Note: the PDK is modified. The flow below ran on IHP SG13G2 with a modified .lib file, in which the cells' delays, pin capacitances and power were randomly rescaled. The results are therefore not those of the original IHP SG13G2. The other PDK files (.lef, .gds, wire RC) are unchanged.

**src/rtl/adc_arb_pkg.sv**
```systemverilog
// adc_arb_pkg: shared types and constants for the ADC arbiter
package adc_arb_pkg;
  typedef enum logic [1:0] {IDLE, WR, RD, RESP} state_t;
  localparam int ADC_CH_W = 3;
  localparam int ADC_DATA_W = 12;
  localparam logic [ADC_CH_W-1:0] ADC_CSR_ADDR = '0;
  localparam logic [31:0] ADC_RUN_CMD = 32'h1;
endpackage

```
**src/rtl/adc_arbiter_if.sv**
```systemverilog
// adc_arbiter_if: requester-side and ADC Avalon-MM signals of the arbiter
interface adc_arbiter_if #(parameter int NUM_REQ = 2);
  import adc_arb_pkg::*;
  logic [NUM_REQ-1:0] req;
  logic [ADC_CH_W*NUM_REQ-1:0] req_ch;
  logic [NUM_REQ-1:0] pending;
  logic [NUM_REQ-1:0] rsp_valid;
  logic [ADC_DATA_W-1:0] rsp_data;
  logic rsp_err;
  logic adc_write;
  logic adc_read;
  logic [ADC_CH_W-1:0] adc_address;
  logic [31:0] adc_write_data;
  logic [31:0] adc_read_data;
  logic adc_wait_request;
  modport slave (
    input req, req_ch, adc_read_data, adc_wait_request,
    output pending, rsp_valid, rsp_data, rsp_err, adc_write, adc_read, adc_address, adc_write_data
  );
  modport master (
    output req, req_ch, adc_read_data, adc_wait_request,
    input pending, rsp_valid, rsp_data, rsp_err, adc_write, adc_read, adc_address, adc_write_data
  );
endinterface

```
**src/rtl/rr_arbiter.sv**
```systemverilog
// rr_arbiter: combinational round-robin pick of the first pending bit at or above rr
module rr_arbiter #(
  parameter int NUM_REQ = 2,
  localparam int IW = $clog2(NUM_REQ)
) (
  input  logic [NUM_REQ-1:0] pending_i,
  input  logic [IW-1:0]      rr_i,
  output logic [NUM_REQ-1:0] grant_o,
  output logic [IW-1:0]      idx_o,
  output logic               any_o
);
  // scan offsets downward so the smallest offset from rr is the last, winning assignment
  always_comb begin
    idx_o = '0;
    for (int k = NUM_REQ - 1; k >= 0; k--)
      if (pending_i[(int'(rr_i) + k) % NUM_REQ]) idx_o = IW'((int'(rr_i) + k) % NUM_REQ);
  end
  assign any_o = |pending_i;
  assign grant_o = any_o ? NUM_REQ'(1) << idx_o : '0;
endmodule

```
**src/rtl/adc_arbiter.sv**
```systemverilog
// adc_arbiter: round-robin sharing of one ADC Avalon-MM slave; ADC_ARB_TIMEOUT_EN adds a wait-request watchdog
module adc_arbiter
  import adc_arb_pkg::*;
#(
  parameter int NUM_REQ = 2,
  parameter int NUM_CH = 6,
  parameter int TIMEOUT_CYCLES = 1024
) (
  input logic clk,
  input logic reset,
  adc_arbiter_if.slave bus
);
  localparam int IW = $clog2(NUM_REQ);
  state_t state_q, state_d;
  logic [NUM_REQ-1:0] pending_q, gnt_q, gnt_d, grant, clr;
  logic [ADC_CH_W-1:0] ch_q [NUM_REQ];
  logic [IW-1:0] rr_q, rr_d, idx_q, idx_d, gidx;
  logic [ADC_CH_W-1:0] cur_ch_q, cur_ch_d;
  logic [ADC_DATA_W-1:0] data_q, data_d;
  logic err_q, err_d, any, tmo, unused_rdata;
  assign unused_rdata = ^bus.adc_read_data[31:ADC_DATA_W];
  rr_arbiter #(.NUM_REQ(NUM_REQ)) u_rr (
    .pending_i(pending_q),
    .rr_i(rr_q),
    .grant_o(grant),
    .idx_o(gidx),
    .any_o(any)
  );
`ifdef ADC_ARB_TIMEOUT_EN
  logic [15:0] cnt_q, cnt_d;
  assign tmo = bus.adc_wait_request && cnt_q == 16'(TIMEOUT_CYCLES - 1);
  assign cnt_d = (state_q inside {WR, RD}) && state_d == state_q ? cnt_q + 16'd1 : '0;
  // watchdog counts wait-request cycles since entering WR or RD
  always_ff @(posedge clk or posedge reset)
    if (reset) cnt_q <= '0;
    else cnt_q <= cnt_d;
`else
  localparam int unused_timeout = TIMEOUT_CYCLES;
  assign tmo = 1'b0;
`endif
  // next state, grant capture and response data
  always_comb begin
    state_d = state_q;
    rr_d = rr_q;
    idx_d = idx_q;
    gnt_d = gnt_q;
    cur_ch_d = cur_ch_q;
    data_d = data_q;
    err_d = err_q;
    case (state_q)
      IDLE:
        if (any) begin
          idx_d = gidx;
          gnt_d = grant;
          cur_ch_d = ch_q[gidx];
          state_d = int'(ch_q[gidx]) >= NUM_CH ? RESP : WR;
          if (int'(ch_q[gidx]) >= NUM_CH) begin
            err_d = 1'b1;
            data_d = '0;
          end
        end
      WR:
        if (!bus.adc_wait_request) state_d = RD;
        else if (tmo) begin
          err_d = 1'b1;
          data_d = '0;
          state_d = RESP;
        end
      RD:
        if (!bus.adc_wait_request) begin
          data_d = bus.adc_read_data[ADC_DATA_W-1:0];
          err_d = 1'b0;
          state_d = RESP;
        end else if (tmo) begin
          err_d = 1'b1;
          data_d = '0;
          state_d = RESP;
        end
      RESP: begin
        rr_d = idx_q == IW'(NUM_REQ - 1) ? '0 : idx_q + 1'b1;
        state_d = IDLE;
      end
      default: state_d = IDLE;
    endcase
  end
  assign clr = state_q == RESP ? gnt_q : '0;
  // state registers and per-requester pending slots; a new request beats the RESP clear
  always_ff @(posedge clk or posedge reset)
    if (reset) begin
      state_q <= IDLE;
      pending_q <= '0;
      rr_q <= '0;
      idx_q <= '0;
      gnt_q <= '0;
      cur_ch_q <= '0;
      data_q <= '0;
      err_q <= 1'b0;
      for (int i = 0; i < NUM_REQ; i++) ch_q[i] <= '0;
    end else begin
      state_q <= state_d;
      pending_q <= (pending_q & ~clr) | bus.req;
      rr_q <= rr_d;
      idx_q <= idx_d;
      gnt_q <= gnt_d;
      cur_ch_q <= cur_ch_d;
      data_q <= data_d;
      err_q <= err_d;
      for (int i = 0; i < NUM_REQ; i++)
        if (bus.req[i]) ch_q[i] <= bus.req_ch[ADC_CH_W*i +: ADC_CH_W];
    end
  assign bus.pending = pending_q;
  assign bus.rsp_valid = clr;
  assign bus.rsp_data = data_q;
  assign bus.rsp_err = err_q;
  assign bus.adc_write = state_q == WR;
  assign bus.adc_read = state_q == RD;
  assign bus.adc_address = state_q == RD ? cur_ch_q : state_q == WR ? ADC_CSR_ADDR : '0;
  assign bus.adc_write_data = state_q == WR ? ADC_RUN_CMD : '0;
endmodule

```
**src/flat_wrapper.sv**
```systemverilog
// flat-port wrapper written by rule: the top's interface ports become plain ports
module adc_arbiter_flat import adc_arb_pkg::*;
#(
  parameter int NUM_REQ = 2,
  parameter int NUM_CH = 6,
  parameter int TIMEOUT_CYCLES = 1024
)
  (clk, reset, bus_req, bus_req_ch, bus_adc_read_data, bus_adc_wait_request, bus_pending, bus_rsp_valid, bus_rsp_data, bus_rsp_err, bus_adc_write, bus_adc_read, bus_adc_address, bus_adc_write_data);
  adc_arbiter_if #(.NUM_REQ(NUM_REQ)) bus_i ();
  input logic clk;
  input logic reset;
  input wire logic [$bits(bus_i.req)-1:0] bus_req;
  input wire logic [$bits(bus_i.req_ch)-1:0] bus_req_ch;
  input wire logic [$bits(bus_i.adc_read_data)-1:0] bus_adc_read_data;
  input wire logic [$bits(bus_i.adc_wait_request)-1:0] bus_adc_wait_request;
  output wire logic [$bits(bus_i.pending)-1:0] bus_pending;
  output wire logic [$bits(bus_i.rsp_valid)-1:0] bus_rsp_valid;
  output wire logic [$bits(bus_i.rsp_data)-1:0] bus_rsp_data;
  output wire logic [$bits(bus_i.rsp_err)-1:0] bus_rsp_err;
  output wire logic [$bits(bus_i.adc_write)-1:0] bus_adc_write;
  output wire logic [$bits(bus_i.adc_read)-1:0] bus_adc_read;
  output wire logic [$bits(bus_i.adc_address)-1:0] bus_adc_address;
  output wire logic [$bits(bus_i.adc_write_data)-1:0] bus_adc_write_data;
  assign bus_i.req = bus_req;
  assign bus_i.req_ch = bus_req_ch;
  assign bus_i.adc_read_data = bus_adc_read_data;
  assign bus_i.adc_wait_request = bus_adc_wait_request;
  assign bus_pending = bus_i.pending;
  assign bus_rsp_valid = bus_i.rsp_valid;
  assign bus_rsp_data = bus_i.rsp_data;
  assign bus_rsp_err = bus_i.rsp_err;
  assign bus_adc_write = bus_i.adc_write;
  assign bus_adc_read = bus_i.adc_read;
  assign bus_adc_address = bus_i.adc_address;
  assign bus_adc_write_data = bus_i.adc_write_data;
  adc_arbiter #(.NUM_REQ(NUM_REQ), .NUM_CH(NUM_CH), .TIMEOUT_CYCLES(TIMEOUT_CYCLES)) u_core (.clk(clk), .reset(reset), .bus(bus_i));
endmodule
```
**config.mk**
```make
export PLATFORM = ihp-sg13g2
export DESIGN_NAME = adc_arbiter_flat
export DESIGN_NICKNAME = d
export VERILOG_FILES = /design/src/rtl/adc_arb_pkg.sv /design/src/rtl/adc_arbiter_if.sv /design/src/rtl/rr_arbiter.sv /design/src/rtl/adc_arbiter.sv /design/src/flat_wrapper.sv
export SDC_FILE = /design/constraint.sdc
export NUM_CORES = 1
export LEC_CHECK = 0
export BUFFER_PORTS_ARGS = -buffer_cell sg13g2_buf_2
export CORE_MARGIN = 22
export CORE_UTILIZATION = 35
export CTS_BUF_LIST = sg13g2_buf_4 sg13g2_buf_8
export DETAILED_ROUTE_END_ITERATION = 10
export LIB_FILES = /design/modified/sg13g2_stdcell_typ_1p20V_25C.lib
export PLACE_DENSITY = 0.71
export SLEW_MARGIN = 10
export SYNTH_ARGS = -nofsm -noshare
export SYNTH_HDL_FRONTEND = slang
export SYNTH_SLANG_ARGS = --single-unit
export TNS_END_PERCENT = 1
```
**constraint.sdc**
```tcl
create_clock -name clk -period 1.2 [get_ports clk]
set_input_delay 0.06 -clock clk [delete_from_list [all_inputs] [get_ports clk]]
set_output_delay 0.06 -clock clk [all_outputs]
set_load 0.02 [all_outputs]
```
**ihp-sg13g2_excerpts/config.mk**
```make
# Excerpt of ihp-sg13g2/config.mk
# The design's config.mk overrides what is set with ?=.
export DONT_USE_CELLS += \
sg13g2_lgcp_1 \
sg13g2_sighold \
sg13g2_slgcp_1 \
sg13g2_dfrbp_2
export IO_PLACER_V ?= Metal2
export IO_PLACER_H ?= Metal3
export MIN_ROUTING_LAYER    ?= Metal2
export MAX_ROUTING_LAYER    ?= Metal5
```
**ihp-sg13g2_excerpts/tech.lef**
```lef
# Excerpt of ihp-sg13g2/lef/sg13g2_tech.lef
LAYER Metal1
  TYPE ROUTING ;
  DIRECTION HORIZONTAL ;
  PITCH 0.42 ;
  WIDTH 0.16 ;
END Metal1
LAYER Metal2
  TYPE ROUTING ;
  DIRECTION VERTICAL ;
  PITCH 0.48 ;
  WIDTH 0.20 ;
END Metal2
LAYER Metal3
  TYPE ROUTING ;
  DIRECTION HORIZONTAL ;
  PITCH 0.42 ;
  WIDTH 0.20 ;
END Metal3
LAYER Metal4
  TYPE ROUTING ;
  DIRECTION VERTICAL ;
  PITCH 0.48 ;
  WIDTH 0.20 ;
END Metal4
LAYER Metal5
  TYPE ROUTING ;
  DIRECTION HORIZONTAL ;
  PITCH 0.42 ;
  WIDTH 0.20 ;
END Metal5
# Excerpt of ihp-sg13g2/lef/sg13g2_stdcell.lef
SITE CoreSite
  CLASS CORE ;
  SIZE 0.48 BY 3.78 ;
END CoreSite
```
**ihp-sg13g2_excerpts/setRC.tcl**
```tcl
# Excerpt of ihp-sg13g2/setRC.tcl
# Resistance in kohm and capacitance in pF, per um of wire. Final timing uses extracted values instead.
set_layer_rc -layer Metal2 -resistance 2.53519E-03 -capacitance 1.69121E-04
set_layer_rc -layer Metal3 -resistance 1.54329E-03 -capacitance 1.82832E-04
set_layer_rc -layer Metal4 -resistance 6.31424E-04 -capacitance 1.66454E-04
set_layer_rc -layer Metal5 -resistance 6.84051E-04 -capacitance 8.57431E-05
set_wire_rc -signal -resistance 2.07259E-03 -capacitance 1.73072E-04
set_wire_rc -clock -resistance 2.48603E-03 -capacitance 1.44812E-04
```
**ihp-sg13g2_excerpts/modified/cells.lib**
```liberty
/* modified .lib: these are not the original PDK's values */
/* Excerpt of the modified library that the flow read. It holds, for a selection of cell families,
   the type with the most total area after synthesis of run 1. Some cells of the worst setup path
   after layout of run 1 are included. Delay tables are given for some arcs of that path, cut to the
   rows and columns near its slews and loads. Where several tables fit an arc's edges, the slowest
   sets its delay; tables that set no delay on this path are left out. Further tables are examples,
   with their first few index points only. Everything else is left out. */
/* /design/modified/sg13g2_stdcell_typ_1p20V_25C.lib (modified) */
library (sg13g2_stdcell_typ_1p20V_25C) {
  delay_model : table_lookup;
  capacitive_load_unit (1,pf);
  leakage_power_unit : "1pW";
  time_unit : "1ns";
  voltage_unit : "1V";
  nom_voltage : 1.2;
  power_lut_template (POWER_7x7ds1) {
    variable_1 : input_transition_time;
    variable_2 : total_output_net_capacitance;
  }
  lu_table_template (TIMING_DELAY_7x7ds1) {
    variable_1 : input_net_transition;
    variable_2 : total_output_net_capacitance;
  }
  power_lut_template (passive_POWER_7x1ds1) {
    variable_1 : input_transition_time;
  }
  cell (sg13g2_a22oi_1) {
    area : 10.8486;
    cell_leakage_power : 84.7077;
    pin (Y) {
      direction : "output";
      function : "!((A1*A2)+(B1*B2))";
      timing () {
        related_pin : "B1";
        timing_sense : negative_unate;
        timing_type : combinational;
        when : "(A1 * !A2)";
        cell_fall (TIMING_DELAY_7x7ds1) {
          index_1 ("0.0966, 0.174");
          index_2 ("0.001, 0.0234");
          values ( \
            "0.0416473, 0.108656", \
            "0.0516797, 0.128868" \
          );
        }
      }
    }
    pin (A1) {
      direction : "input";
      capacitance : 0.00325879;
    }
    pin (A2) {
      direction : "input";
      capacitance : 0.00325047;
    }
    pin (B1) {
      direction : "input";
      capacitance : 0.00318976;
    }
    pin (B2) {
      direction : "input";
      capacitance : 0.00316616;
    }
  }
  cell (sg13g2_and2_1) {
    area : 9.072;
    cell_leakage_power : 75.6855;
    pin (X) {
      direction : "output";
      function : "(A*B)";
      timing () {
        related_pin : "A";
        timing_sense : positive_unate;
        timing_type : combinational;
        cell_rise (TIMING_DELAY_7x7ds1) {
          index_1 ("0.0186, 0.0966");
          index_2 ("0.001, 0.0234, 0.039");
          values ( \
            "0.0689494, 0.140485, 0.185936", \
            "0.102427, 0.174975, 0.220347" \
          );
        }
      }
    }
    pin (A) {
      direction : "input";
      capacitance : 0.00213575;
    }
    pin (B) {
      direction : "input";
      capacitance : 0.00213034;
    }
  }
  cell (sg13g2_buf_1) {
    area : 7.2576;
    cell_leakage_power : 95.9758;
    pin (X) {
      direction : "output";
      function : "A";
      timing () {
        related_pin : "A";
        timing_sense : positive_unate;
        timing_type : combinational;
        cell_rise (TIMING_DELAY_7x7ds1) {
          index_1 ("0.174, 0.3294");
          index_2 ("0.039, 0.0648");
          values ( \
            "0.160757, 0.214709", \
            "0.184639, 0.238348" \
          );
        }
      }
      internal_power () {
        related_pin : "A";
        rise_power (POWER_7x7ds1) {
          index_1 ("0.0186, 0.0966");
          index_2 ("0.001, 0.0234, 0.039");
          values ( \
            "0.00400009, 0.00428709, 0.00427972", \
            "0.00381013, 0.00404538, 0.00409914" \
          );
        }
      }
    }
    pin (A) {
      direction : "input";
      capacitance : 0.00233129;
    }
  }
  cell (sg13g2_dfrbpq_1) {
    area : 48.9888;
    cell_leakage_power : 275.679;
    pin (Q) {
      direction : "output";
      function : "IQ";
      timing () {
        related_pin : "CLK";
        timing_sense : non_unate;
        timing_type : rising_edge;
        cell_fall (TIMING_DELAY_7x7ds1) {
          index_1 ("0.0186, 0.0966");
          index_2 ("0.0234, 0.039, 0.0648");
          values ( \
            "0.169386, 0.197422, 0.243696", \
            "0.199951, 0.228098, 0.274348" \
          );
        }
      }
    }
    pin (CLK) {
      direction : "input";
      capacitance : 0.00288047;
      internal_power () {
        rise_power (passive_POWER_7x1ds1) {
          index_1 ("0.0186, 0.0966, 0.174");
          values ( \
            "0.0122619, 0.0118332, 0.0118625" \
          );
        }
      }
    }
    pin (D) {
      direction : "input";
      capacitance : 0.0014764;
    }
    pin (RESET_B) {
      direction : "input";
      capacitance : 0.00529013;
    }
    ff (IQ,IQN) {
      clear : "RESET_B'";
      clocked_on : "CLK";
      next_state : "D";
    }
  }
  cell (sg13g2_inv_1) {
    area : 5.4432;
    cell_leakage_power : 53.5527;
    pin (Y) {
      direction : "output";
      function : "!(A)";
      timing () {
        related_pin : "A";
        timing_sense : negative_unate;
        timing_type : combinational;
        cell_rise (TIMING_DELAY_7x7ds1) {
          index_1 ("0.0186, 0.0966");
          index_2 ("0.001, 0.0234");
          values ( \
            "0.0166574, 0.0687665", \
            "0.0322651, 0.103177" \
          );
        }
      }
    }
    pin (A) {
      direction : "input";
      capacitance : 0.0025807;
    }
  }
  cell (sg13g2_mux2_1) {
    area : 18.144;
    cell_leakage_power : 115.779;
    pin (X) {
      direction : "output";
      function : "(!S*A0)+(S*A1)";
      timing () {
        related_pin : "A0";
        timing_sense : positive_unate;
        timing_type : combinational;
        cell_rise (TIMING_DELAY_7x7ds1) {
          index_1 ("0.0186, 0.0966");
          index_2 ("0.001, 0.0234, 0.039");
          values ( \
            "0.0715415, 0.135491, 0.175688", \
            "0.103701, 0.167952, 0.208236" \
          );
        }
      }
      internal_power () {
        related_pin : "S";
        rise_power (POWER_7x7ds1) {
          index_1 ("0.0186, 0.0966");
          index_2 ("0.001, 0.0234, 0.039");
          values ( \
            "0.0061722, 0.00643101, 0.00644971", \
            "0.00611009, 0.00635578, 0.00639549" \
          );
        }
      }
    }
    pin (A0) {
      direction : "input";
      capacitance : 0.0025303;
    }
    pin (A1) {
      direction : "input";
      capacitance : 0.002625;
    }
    pin (S) {
      direction : "input";
      capacitance : 0.00459578;
    }
  }
  cell (sg13g2_nand2_1) {
    area : 7.2576;
    cell_leakage_power : 56.8719;
    pin (Y) {
      direction : "output";
      function : "!(A*B)";
      timing () {
        related_pin : "A";
        timing_sense : negative_unate;
        timing_type : combinational;
        cell_rise (TIMING_DELAY_7x7ds1) {
          index_1 ("0.0186, 0.0966, 0.174");
          index_2 ("0.001, 0.0234, 0.039");
          values ( \
            "0.0143123, 0.054722, 0.0819605", \
            "0.0275345, 0.0815932, 0.109803", \
            "0.034133, 0.102884, 0.134463" \
          );
        }
      }
    }
    pin (A) {
      direction : "input";
      capacitance : 0.00308795;
    }
    pin (B) {
      direction : "input";
      capacitance : 0.00318659;
    }
  }
  cell (sg13g2_nor2_1) {
    area : 7.2576;
    cell_leakage_power : 69.6557;
    pin (Y) {
      direction : "output";
      function : "!(A+B)";
      timing () {
        related_pin : "A";
        timing_sense : negative_unate;
        timing_type : combinational;
        cell_rise (TIMING_DELAY_7x7ds1) {
          index_1 ("0.0186, 0.0966");
          index_2 ("0.001, 0.0234");
          values ( \
            "0.0474011, 0.195396", \
            "0.07414, 0.230565" \
          );
        }
      }
    }
    pin (A) {
      direction : "input";
      capacitance : 0.00228051;
    }
    pin (B) {
      direction : "input";
      capacitance : 0.00218929;
    }
  }
  cell (sg13g2_o21ai_1) {
    area : 9.072;
    cell_leakage_power : 92.4472;
    pin (Y) {
      direction : "output";
      function : "!((A1+A2)*B1)";
      timing () {
        related_pin : "A2";
        timing_sense : negative_unate;
        timing_type : combinational;
        cell_rise (TIMING_DELAY_7x7ds1) {
          index_1 ("0.0186, 0.0966");
          index_2 ("0.001, 0.0234, 0.039");
          values ( \
            "0.0403538, 0.149291, 0.223378", \
            "0.0606492, 0.173874, 0.248204" \
          );
        }
      }
      timing () {
        related_pin : "B1";
        timing_sense : negative_unate;
        timing_type : combinational;
        when : "(!A1 * A2)";
        cell_rise (TIMING_DELAY_7x7ds1) {
          index_1 ("0.0186, 0.0966, 0.174");
          index_2 ("0.001, 0.0234");
          values ( \
            "0.0180858, 0.0716655", \
            "0.0344945, 0.101607", \
            "0.0431335, 0.12658" \
          );
        }
      }
    }
    pin (A1) {
      direction : "input";
      capacitance : 0.00306811;
    }
    pin (A2) {
      direction : "input";
      capacitance : 0.00303995;
    }
    pin (B1) {
      direction : "input";
      capacitance : 0.00292076;
    }
  }
  cell (sg13g2_or2_1) {
    area : 9.072;
    cell_leakage_power : 89.6181;
    pin (X) {
      direction : "output";
      function : "(A+B)";
      timing () {
        related_pin : "B";
        timing_sense : positive_unate;
        timing_type : combinational;
        cell_fall (TIMING_DELAY_7x7ds1) {
          index_1 ("0.0186, 0.0966");
          index_2 ("0.001, 0.0234, 0.039");
          values ( \
            "0.0954781, 0.167382, 0.207183", \
            "0.130954, 0.203819, 0.24398" \
          );
        }
      }
    }
    pin (A) {
      direction : "input";
      capacitance : 0.00199969;
    }
    pin (B) {
      direction : "input";
      capacitance : 0.00186067;
    }
  }
  cell (sg13g2_tielo) {
    area : 7.2576;
    cell_leakage_power : 52.0632;
    pin (L_LO) {
      direction : "output";
      function : "0";
    }
  }
}
```
Results with the modified .lib:
* Word level (Yosys, flattened, before mapping)
Cells that the tools add are included.
** Word-level totals
- Register bits after elaboration :: 30
- Input bits :: 43
** Operators by class
- $add $sub $neg :: 2
- Order comparisons :: 4
- Equality and inequality tests :: 7
- Shift-type cells :: 1
- Multiplexer cells :: 29
- Bitwise gates (word level) :: 5
- Reductions and logical operators :: 6
** Operators by type and width (number)
- $mux W12 :: 3
- $pmux W12 S2 :: 1
- $mux W3 :: 6
- $mux W1 :: 12
- $mux W2 :: 5
- $pmux W2 S4 :: 1
- $ne A2 B2 Y1 const B :: 3
- $eq A2 B2 Y1 const B :: 2
- $reduce_and A4 Y1 :: 1
- $ge A3 B3 Y1 const B :: 1
- $lt A2 B3 Y1 const B :: 1
- $reduce_and A3 Y1 :: 1
- $add A1 B1 Y1 const B :: 2
- $and A2 B2 Y2 :: 1
- $eq A2 B1 Y1 const B :: 1
- $ge A2 B2 Y1 const B :: 1
- $logic_not A2 Y1 :: 1
- $lt A1 B2 Y1 const B :: 1
- $ne A2 B1 Y1 const B :: 1
- $not A1 Y2 :: 1
- $not A2 Y2 :: 1
- $or A2 B2 Y2 :: 1
- $pmux W1 S2 :: 1
- $reduce_and A2 Y1 :: 1
- other kinds (4) :: 4

* Longest topological paths before layout
Gate-level depths: netlist of run 1.
- Depth after elaboration :: 15
- Depth in mapped cells :: 6

* Hierarchy
From an unflattened synthesis of run 1, not the netlist that was laid out.
** Unflattened totals
- Cell total of the unflattened synthesis :: 155
- Area, all modules :: 2708.9 µm²
** Modules (own cells, without submodules)
- adc_arbiter :: times used 1, cells an instance 149, area an instance 2659.9 µm²
- rr_arbiter :: times used 1, cells an instance 6, area an instance 49.0 µm²

* Worst setup path before layout of run 1
OpenSTA, ideal clock, no wires.
- Kind :: register -> register
- From :: register u_core.state_q[1]
- To :: register u_core.data_q[0] (netlist: u_core.bus.rsp_data[0])
- Library setup time :: 99 ps
- Arrival time :: 722 ps
- Required time :: 1101 ps
- Path slack :: 380 ps
- Stages on the path, launching flop included :: 7
- Path buffers :: 2
- Period minus slack after synthesis :: 820 ps
- Path through :: dfrbpq_1 > nor2b_2 > and2_1 > buf_2 > buf_8 > a22oi_1 > o21ai_1
** Between the ends
- Cells in the longest elaborated chain, start to end :: 3
** RTL lines
- start: declaration :: RTL line adc_arbiter.sv:14 : state_t state_q, state_d;
- start signal: assignment :: RTL line adc_arbiter.sv:100 : state_q <= state_d;
- $eq A2 B2 Y1 (*)
- named net bus_adc_read :: RTL line flat_wrapper.sv:21 : output wire logic [$bits(bus_i.adc_read)-1:0] bus_adc_read;
- $ne A2 B2 Y1 (no source line) / $reduce_bool A2 Y1 (equally long branches)
- $reduce_and A4 Y1 (no source line)
- end signal: assignment :: RTL line adc_arbiter.sv:106 : data_q <= data_d;
- end: declaration :: RTL line adc_arbiter.sv:19 : logic [ADC_DATA_W-1:0] data_q, data_d;
The timed path passes the listed nets; every way through them passes the cells marked *.
A chain may end at the register's enable or synchronous reset.

* Worst setup path after layout of run 1
- From :: register u_core.pending_q[1] (netlist: u_core.bus.pending[1])
- To :: register u_core.data_q[6] (netlist: u_core.bus.rsp_data[6])
** Between the ends
- Cells in the longest elaborated chain, start to end :: 12
** RTL lines
- start: declaration :: RTL line adc_arbiter.sv:15 : logic [NUM_REQ-1:0] pending_q, gnt_q, gnt_d, grant, clr;
- start signal: assignment :: RTL line adc_arbiter.sv:101 : pending_q <= (pending_q & ~clr) | bus.req;
- $mux W1 (implied by the code) (3 in a row) :: RTL line rr_arbiter.sv:16 : if (pending_i[(int'(rr_i) + k) % NUM_REQ]) idx_o = IW'((int'(rr_i) + k) % NUM_REQ);
- $mux W1 (2 in a row) :: RTL line rr_arbiter.sv:16
- $not A1 Y2 (implied by the code) :: RTL line adc_arbiter.sv:57 : if (int'(ch_q[gidx]) >= NUM_CH) begin
- $ge A2 B2 Y1 (implied by the code) / $mux W3 (equally long branches) :: RTL line adc_arbiter.sv:57
- $mux W3 (implied by the code) (2 in a row) :: RTL line adc_arbiter.sv:57
- $ge A3 B3 Y1 :: RTL line adc_arbiter.sv:57
- $ne A2 B1 Y1 (no source line)
- $reduce_and A4 Y1 (no source line) (*)
Mark *: on every way between the ends. The rest lies on a longest branch, timed or not. The select of a mux whose other input is x is not followed.

* Use of the excerpt's cells after synthesis of run 1
** Instances and area
- dfrbpq_1 :: number 29, total area 1420.7 µm²
- buf_1 :: number 35, total area 254.0 µm²
- mux2_1 :: number 13, total area 235.9 µm²
- o21ai_1 :: number 16, total area 145.2 µm²
- nand2_1 :: number 18, total area 130.6 µm²
- a22oi_1 :: number 12, total area 130.2 µm²
- and2_1 :: number 6, total area 54.4 µm²
- inv_1 :: number 7, total area 38.1 µm²
- nor2_1 :: number 2, total area 14.5 µm²
- or2_1 :: number 1, total area 9.1 µm²
- tielo :: number 1, total area 7.3 µm²
- types not in the excerpt (12) :: number 18, total area 201.4 µm²
- all cells :: number 158, total area 2641.3 µm²

* Slew, load and delay along the final worst setup path of run 1
Loads are pin plus wire capacitance. Wire resistance can move a delay away from a plain table lookup.
** Launch
- Kind :: register -> register
- Clock arrival at the launching flip-flop :: 0.1556 ns
** Arcs
- dfrbpq_1 :: arc CLK->Q, edge in and out rise->fall, input wire delay 0.0000 ns, input transition 0.0277 ns, load capacitance 0.0297 pF, arc delay 0.1840 ns, output arrival 0.3395 ns
- or2_1 :: arc B->X, edge in and out fall->fall, input wire delay 0.0006 ns, input transition 0.0783 ns, load capacitance 0.0110 pF, arc delay 0.1549 ns, output arrival 0.4950 ns
- o21ai_1 :: arc A2->Y, edge in and out fall->rise, input wire delay 0.0001 ns, input transition 0.0561 ns, load capacitance 0.0345 pF, arc delay 0.2137 ns, output arrival 0.7088 ns
- buf_1 :: arc A->X, edge in and out rise->rise, input wire delay 0.0004 ns, input transition 0.2494 ns, load capacitance 0.0396 pF, arc delay 0.1732 ns, output arrival 0.8824 ns
- a22oi_1 :: arc B1->Y, edge in and out rise->fall, input wire delay 0.0006 ns, input transition 0.1253 ns, load capacitance 0.0052 pF, arc delay 0.0584 ns, output arrival 0.9415 ns
- o21ai_1 :: arc B1->Y, edge in and out fall->rise, input wire delay 0.0001 ns, input transition 0.0421 ns, load capacitance 0.0049 pF, arc delay 0.0330 ns, output arrival 0.9745 ns
** End of the path
- Arrival time :: 0.9746 ns
- Required time :: 1.2536 ns
- Path slack :: 0.2790 ns

Results with the modified .lib:
==> impl_metrics.toml, run 1 <==
[pwr]
peakVddDrop_mv = 4.81
leakage_uw = 0.230
total_power_uw = 3550
clkPwrFrac_pct = 12.0
p_int_uw = 2520
p_seq_share_pct = 59.1
powerDensity_mw_per_mm2 = 1120
netSwitchingFraction_pct = 29.1
comb_power_share_pct = 28.9
p_switching_uw = 1030

[placement]
port_buffers = 45
hpwlAfterDp_um = 4830
dp_slack_ns = 0.290
gp_congestion = 0.548

[route]
drt_iter0_drc = 55
drc = 0
viasPerCell = 5.22
via_count = 1128
avgRoutedWirePerCell_um = 27.3
first_pass_iters = 4
drt_wl_total_um = 5890
ant_nets = 0

[timing]
finalCriticalPeriod_ns = 0.921
slew_headroom_pct = 90.1
max_freq_mhz = 1090
layout_setup_ws_ns = 0.279
setup_tns_ns = 0
worst_slew_pin_slew_ns = 0.249
setup_viol = 0
slew_violations = 0
skew_ns = 0.00306
fin_crit_sh_pct = 76.7
final_hold_viol_count = 0
rsz0062_at_grt = "no"
drv_fanout = 0

[setup_path]
critPathMaxStageDelay_ns = 0.21
path_class = "reg2reg"
cp.required_ns = 1.25
arrival_ns = 0.97
cp-start-kind = "flip-flop"
end_kind = "flip-flop"
path_common_cell = "o21ai_1"
crit_chain = "or2_1 > o21ai_1 > buf_1 > a22oi_1 > o21ai_1"
critical_path_peak_fanout = 8
crit_path_top_delay_cell = "o21ai_1"

[cells_and_area]
syn_to_final_growth_pct = 20.5
ff_latch_area_mm2 = 0.00142
drive_gt1_share_pct = 25.9
antennaDiodeCount = 0
final_nets = 258
nFillCells = 440
multi_input_area_um2 = 880

[synth]
synth_cell_types = 23
postSynthCellCount = 158
synth_top_area_share_pct = 53.8
synth_common_cells = "35 x buf_1, 29 x dfrbpq_1, 18 x nand2_1"
synth_area_mm2 = 0.00264
synthFlopType = "dfrbpq_1"
synth_area_leaders = "dfrbpq_1 54%, buf_1 9.6%, mux2_1 8.9%"
synth_most_common_cell = "buf_1"
yosysSeqAreaShare_pct = 53.8
yosysWarnings = 1
syn_area_per_cell_um2 = 16.7
yosys_register_bits = 29
yosys.area.top_type = "dfrbpq_1"

[clock_tree]
postCtsHoldBufs = 0
clk_pin_slew_ns = 0.03
numCtsBuffers = 9
cts_tree = "done"
cts_post_setup_buffers_inserted = 0
cts_max_level = 3
cts_sinks = 29
root_buffer = "buf_4"
cts_max_path_buffers = 2
clk_latency_ns = 0.16
cts_resized = 0

[floorplan]
start_util_pct = 36.8
die_height_um = 131
die_x_um = 131
rows = 22
tapCellCount = 0
core_area_mm2 = 0.00719
pin_count = 97
fp.dieArea_mm2 = 0.0171

[outcome]
outcome = "complete, no violations"

[run]
cap_violations = 0

[global_route]
grt_antenna_before_repair = 0
grt_start_max_net_pins = 9
grt_first_pass_wirelength_um = 8690
gr-total-overflow = 0
grt.total_usage_pct = 4.79
grt_pass1_vias = 1184

[hold_path]
hold_path.class = "in2reg"
-- cells in the final DEF (no fill, tap or decap), drive strengths merged, types with 2 or more instances in the layout --
cell type,count
buf,63
o21ai,16
inv,10
tielo,31
a21oi,3
mux2,13
dfrbpq,29
and3,2
and2,6
nand2b,3
a22oi,12
nand2,18
nor2,3
-- per-layer routing --
| layer | vias up | global-route usage, % | wire length [um] |
|---|---|---|---|
| Metal1 | 608 | - | - |
| Metal2 | 502 | 13.3 | 3390 |
| Metal3 | 18 | 6.70 | 2430 |
| Metal4 | 0 | 0 | 69 |
| Metal5 | - | 0 | 0 |
-- metrics by stage --
| stage | hold WS (ns) | utilization [%] | cells | area, um2 |
|---|---|---|---|---|
| finish | 0.0328 | 44.3 | 216 | 3180 |
| CTS | 0.0266 | 44.3 | 216 | 3180 |
| global placement | 0.185 | 42.3 | 204 | 3040 |
| floorplan | 0.126 | - | 188 | 2860 |
| global route | 0.0302 | 44.3 | 216 | 3180 |
| detailed placement | 0.191 | 42.3 | 204 | 3040 |
-- kinds of logic (layout without fill, tap and decap cells) --
kind of cell           Yosys count  in the layout  share of synthesized area, %
buffers and inverters           45             73                          12.6
and+or+nand+nor                 37             37                          11.9
AOI/OAI and AO/OA               33             33                          12.5
DFF                             29             29                          53.8
muxes                           13             13                          8.93
other                            1             31                         0.275
-- sequential cells by signal, indices dropped and copies added (netlist names) --
signal,flops
u_core.bus.rsp_data,12
u_core.gnt_q,2
u_core.state_q,2
u_core.bus.rsp_err,1
u_core.ch_q,6
u_core.cur_ch_q,3
u_core.bus.pending,2
u_core.rr_q,1
-- critical path, delay by kind of cell, from the launching register on --
kind	cells	cell delay [ns]
flops	1	0.18
compound gates	3	0.30
simple gates	1	0.15
buf+inv	1	0.17
-- power by group through the flow --
| stage | clock (uW) | combinational, uW | sequential (uW) |
|---|---|---|---|
| 3_3_place_gp | 0 | 1010 | 2100 |
| 3_5_place_dp | 0 | 1030 | 2120 |
| 6_report | 427 | 1030 | 2100 |
| 4_1_cts | 443 | 1040 | 2100 |
| 2_1_floorplan | 0 | 637 | 2180 |
| 5_1_grt | 481 | 1160 | 2130 |
-- path summary, 6_finish.rpt --
kind	start	endpoint	slack, ns	cells after the start
setup reg to reg	u_core.bus.pending[1]	u_core.bus.rsp_data[6]	0.28	5
hold / removal	bus_adc_wait_request	u_core.state_q[0]	0.03	3
min in group asynchronous	reset	u_core.rr_q	0.12	2
max in group asynchronous	reset	u_core.gnt_q[0]	0.76	4
hold reg to reg	u_core.rr_q	u_core.rr_q	0.22	2
setup / recovery	u_core.bus.pending[1]	u_core.bus.rsp_data[6]	0.28	5
-- cell type report --
cell class / count / area share, %
clock buffer: 9 / 4.10
sequential: 29 / 44.6
multi-input combinational: 83 / 27.6
tie: 31 / 7.07
timing repair buffer: 54 / 14.9
inverter: 7 / 1.20
clock inverter: 3 / 0.513
No activity file was read; power rests on OpenSTA's default activity.
==> run 2: changes to the inputs <==
PLACE_DENSITY = 0.73   (was 0.71)
clock period = 0.8 ns   (was 1.2 ns; I/O delays follow)
Results with the modified .lib:
==> run 2 against run 1 <==
Setup slack worse by 0.25 ns; cell area increased by 3.1%; first-iteration DRC count up 1.8%; sequential power grew 50%; critical path type is now reg2out.
==> impl_metrics.toml, run 2 (synthesis results as in run 1) <==
[hold_path]
min_from = "bus_req[1]"
hold_depth = 2
hold_path.class = "in2reg"
min_to = "u_core.bus.pending[1]"

[setup_path]
arrival_ns = 0.73
reg2reg_slack_ns = 0.07
crit_chain = "buf_1 > inv_1 > nor2_1 > buf_2"
r2r-end = "u_core.bus.rsp_data[5]"
critical_path_peak_fanout = 5
worstReg2RegStart = "u_core.state_q[1]"
cp-start-kind = "flip-flop"
end_kind = "primary output"
path_class = "reg2out"
cp.required_ns = 0.76
crit_path_top_delay_cell = "dfrbpq_1"
rr_worst_depth = 5
critPathMaxStageDelay_ns = 0.17
critPathBufInv = 3
cp_top_family = "buffers and inverters"

[global_route]
grt_start_max_net_pins = 9
gr-total-overflow = 0
grt_pass1_vias = 1245
grt_antenna_before_repair = 0
grt.total_usage_pct = 5.05
grt_first_pass_wirelength_um = 9080

[timing]
slew_violations = 0
layout_setup_ws_ns = 0.0277
drv_fanout = 0
setup_viol = 0
worst_slew_pin_slew_ns = 0.181
holdWs_ns = 0.0141
skew_ns = 0.00218
rsz0062_at_grt = "yes"
slew_headroom_pct = 92.8
fin_crit_sh_pct = 96.5
finalCriticalPeriod_ns = 0.772
max_freq_mhz = 1290
final_hold_viol_count = 0

[route]
drc = 0
metal3_length_um = 2360
drt_wl_total_um = 5990
dr_wl_metal4_um = 90
ant_nets = 0
avgRoutedWirePerCell_um = 26.4
viasPerCell = 5.03
first_pass_iters = 4
via_count = 1141
drt_iter0_drc = 56
wl_metal2_um = 3540

[floorplan]
pin_count = 97
tapCellCount = 0
fp.dieArea_mm2 = 0.0171
die_height_um = 131
start_util_pct = 36.8
core_area_mm2 = 0.00719
rows = 22
die_x_um = 131

[placement]
port_buffers = 45
dp_slack_ns = 0.0561
hpwlAfterDp_um = 4930
gp_congestion = 0.529
place_area_mm2 = 0.00312
dp.cells = 214

[cells_and_area]
utilization_pct = 45.7
nFillCells = 448
multi_input_area_um2 = 882
final_cell_mix = "48 x buf_2, 31 x tielo, 28 x dfrbpq_1"
finalInstanceArea_mm2 = 0.00328
final_cells = 227
syn_to_final_growth_pct = 24.2
final_common_cell = "buf_2"
antennaDiodeCount = 0
ff_latch_area_mm2 = 0.00142
final_nets = 269
drive_gt1_share_pct = 26.9
largest_reg_flops = 12

[clock_tree]
cts_max_path_buffers = 2
cts_tree = "done"
numCtsBuffers = 9
clk_latency_ns = 0.16
root_buffer = "buf_4"
cts_max_level = 3
clk_pin_slew_ns = 0.03
cts_sinks = 29
cts_post_setup_buffers_inserted = 0

[run]
cap_violations = 0

[pwr]
leakage_uw = 0.223
peakVddDrop_mv = 11.0
powerDensity_mw_per_mm2 = 1650

[outcome]
outcome = "complete, no violations"
## run 2: cell types whose count changed in the layout (fill, tap and decap cells not counted)
cell,before,now
and2_1,6,5
and2_2,0,1
buf_1,9,16
buf_2,45,48
dfrbpq_1,29,28
dfrbpq_2,0,1
dlygate4sd3_1,0,1
## run 2: per-layer routing
metal	track usage (%)	part of all wire [%]	vias up
Metal1	-	-	632
Metal3	6.96	39	20
Metal2	14.2	59	489
Metal4	0	1.5	0
Metal5	0	0	-
## run 2: area by class of cell
| type | count | area share [%] |
|---|---|---|
| Tie cell | 31 | 6.85 |
| Timing Repair Buffer | 65 | 17.3 |
| Clock buffer | 9 | 3.98 |
| Multi-Input combinational cell | 83 | 26.9 |
| Inverter | 7 | 1.16 |
| Clock inverter | 3 | 0.498 |
| Sequential cell | 29 | 43.3 |
## run 2: stage by stage
step	power (uW)	setup TNS [ns]
final	5410	0
after global routing	5730	-0.122
after CTS	5460	0
after detailed placement	4790	0
after global placement	4740	0
after floorplan	4230	0
## run 2: how the worst max path moves through the flow
stage	startpoint	end	depth (start not counted)
global placement	u_core.state_q[1]	u_core.bus.rsp_data[11]	5
floorplan	u_core.state_q[1]	u_core.bus.rsp_data[0]	6
global route	u_core.state_q[0]	bus_adc_write	4
detailed placement	u_core.state_q[1]	u_core.bus.rsp_data[5]	5
CTS	u_core.state_q[0]	bus_adc_write_data[0]	4
finish	u_core.state_q[0]	bus_adc_write_data[0]	4
## run 2: power by group
group          internal (uW)  switching [uW]  total (uW)
sequential              2940             207        3150
clock                    295             354         649
combinational            592            1020        1610
## run 2: worst register-to-register path, delay by kind of cell, from the launching register on
family                 cells  stage delay [ns]
buffers and inverters      1             0.10
flip-flops                 1             0.17
AND/OR/NAND/NOR            2             0.28
AO/OA/AOI/OAI              2             0.08
## run 2: timing repair
item                                    in CTS  in global routing
endpoints found under the setup margin       0                 13
hold endpoints to repair                     1                  0
resized for setup                            0                  2
hold buffers                                 1                  0
==> run 3: changes to the inputs <==
CORE_MARGIN = not set   (was 22)
Results with the modified .lib:
==> run 3 against run 2 <==
Sequential power about the same; final cell count fell by 1.8%; largest cell class unchanged; wire length down 8.9%; clock skew increased by 0.0012 ns; setup slack gained 0.041 ns; highest routed layer unchanged.
==> impl_metrics.toml, run 3 (synthesis results as in run 1) <==
[cells_and_area]
nFillCells = 438
final_common_cell = "buf_2"
final_nets = 265
largest_reg_flops = 12
finalInstanceArea_mm2 = 0.00324
final_cell_mix = "47 x buf_2, 31 x tielo, 28 x dfrbpq_1"
drive_gt1_share_pct = 27.4
antennaDiodeCount = 0
syn_to_final_growth_pct = 22.8

[global_route]
grt_pass1_vias = 1211
gr-total-overflow = 0
grt_antenna_before_repair = 0
grt.total_usage_pct = 5.08
grt_start_max_net_pins = 9
grt_first_pass_wirelength_um = 7950

[pwr]
p_switching_uw = 1560
comb_power_share_pct = 29.8
peakVddDrop_mv = 8.40
clkPwrFrac_pct = 11.9
p_int_uw = 3820
netSwitchingFraction_pct = 29.0
powerDensity_mw_per_mm2 = 1660
leakage_uw = 0.227
p_seq_share_pct = 58.3

[route]
drt_iter0_drc = 87
ant_nets = 0
avgRoutedWirePerCell_um = 24.5
first_pass_iters = 8
via_count = 1119
viasPerCell = 5.02
drt_wl_total_um = 5450
drc = 0

[clock_tree]
cts_post_setup_buffers_inserted = 0
cts_sinks = 29
root_buffer = "buf_4"
cts_tree = "done"
clk_pin_slew_ns = 0.02
clk_latency_ns = 0.16
numCtsBuffers = 9
cts_max_path_buffers = 2
cts_max_level = 3

[timing]
worst_slew_pin_slew_ns = 0.165
final_hold_viol_count = 0
finalCriticalPeriod_ns = 0.731
rsz0062_at_grt = "no"
slew_violations = 0
setup_viol = 0
holdWs_ns = 0.0103
max_freq_mhz = 1370
drv_fanout = 0
skew_ns = 0.00339
slew_headroom_pct = 93.4
fin_crit_sh_pct = 91.4
setup_tns_ns = 0

[floorplan]
core_area_mm2 = 0.00719
die_height_um = 122
start_util_pct = 36.8
tapCellCount = 0
die_x_um = 122
rows = 22
pin_count = 97
fp.dieArea_mm2 = 0.0149

[setup_path]
path_class = "reg2out"
crit_path_top_delay_cell = "dfrbpq_1"
critical_path_peak_fanout = 5
reg2reg_slack_ns = 0.09
end_kind = "primary output"
cp-start-kind = "flip-flop"
cp.required_ns = 0.76
arrival_ns = 0.69
critPathMaxStageDelay_ns = 0.18
r2r-end = "u_core.gnt_q[0]"
crit_chain = "buf_1 > and3_2 > buf_2"
rr_worst_depth = 3
worstReg2RegStart = "u_core.bus.pending[0]"

[placement]
gp_congestion = 0.535
hpwlAfterDp_um = 4450
place_area_mm2 = 0.00309
port_buffers = 45

[hold_path]
hold_path.class = "in2reg"
min_from = "bus_adc_wait_request"
min_to = "u_core.state_q[0]"
hold_depth = 3

[outcome]
outcome = "complete, no violations"

[run]
cap_violations = 0
==> run 3: cell types whose count changed in the layout (fill, tap and decap cells not counted), sizes merged <==
cell,delta
buf,-3
dlygate4sd3,-1
==> run 3: through the flow <==
| stage | total power, uW | setup slack [ns] | instances | utilization, % |
|---|---|---|---|---|
| after floorplan | 4230 | 0.0190 | 188 | - |
| after global placement | 4720 | 0.0840 | 211 | 43.1 |
| after detailed placement | 4760 | 0.0889 | 211 | 43.1 |
| after CTS | 5410 | 0.0480 | 223 | 45.1 |
| after global routing | 5700 | 0.00182 | 223 | 45.2 |
| final | 5380 | 0.0689 | 223 | 45.2 |
==> run 3: what timing repair did <==
action | in CTS | in global routing
hold buffers | 0 | 0
hold endpoints to repair | 0 | 0
gates resized for setup | 0 | 2
setup endpoints to repair | 0 | 3
==> run 3: worst max path at each step <==
stage / start / end / slack [ns] / cells after the start
after floorplan: u_core.state_q[1] / u_core.bus.rsp_data[0] / 0.02 / 6
after global placement: u_core.bus.pending[0] / u_core.cur_ch_q[1] / 0.08 / 3
after detailed placement: u_core.bus.pending[0] / u_core.cur_ch_q[0] / 0.09 / 3
after CTS: u_core.state_q[0] / bus_rsp_valid[1] / 0.05 / 3
after global routing: u_core.state_q[0] / bus_rsp_valid[1] / 0.002 / 3
final: u_core.state_q[0] / bus_rsp_valid[1] / 0.07 / 3
==> run 3: area by class of cell <==
type | instances | area [um2] | share of cell area, %
Tie cell | 31 | 225 | 6.94
Clock inverter | 3 | 16.3 | 0.503
Sequential cell | 29 | 1420 | 43.8
Clock buffer | 9 | 131 | 4.03
Timing Repair Buffer | 61 | 528 | 16.3
Inverter | 7 | 38.1 | 1.17
Multi-Input combinational cell | 83 | 884 | 27.2
==> run 3: power by group through the flow <==
stage | registers, uW | logic (uW) | clock network [uW]
floorplan | 3280 | 955 | 0
global placement | 3140 | 1570 | 0
detailed placement | 3160 | 1600 | 0
CTS | 3140 | 1610 | 659
global route | 3180 | 1790 | 732
finish | 3140 | 1600 | 640
==> run 3: worst max-delay path, delay by kind of cell (launching register included) <==
family | cells | cell delay (ns)
flops | 1 | 0.18
buf+inv | 2 | 0.18
simple gates | 1 | 0.17
==> run 3: metal layers <==
| metal | GRT usage, % | part of all wire [%] | vias to the layer above | wire length (um) |
|---|---|---|---|---|
| Metal5 | 0 | 0 | - | 0 |
| Metal2 | 13.2 | 55 | 482 | 3010 |
| Metal3 | 7.76 | 43 | 12 | 2360 |
| Metal1 | - | - | 625 | - |
| Metal4 | 0 | 1.4 | 0 | 76 |
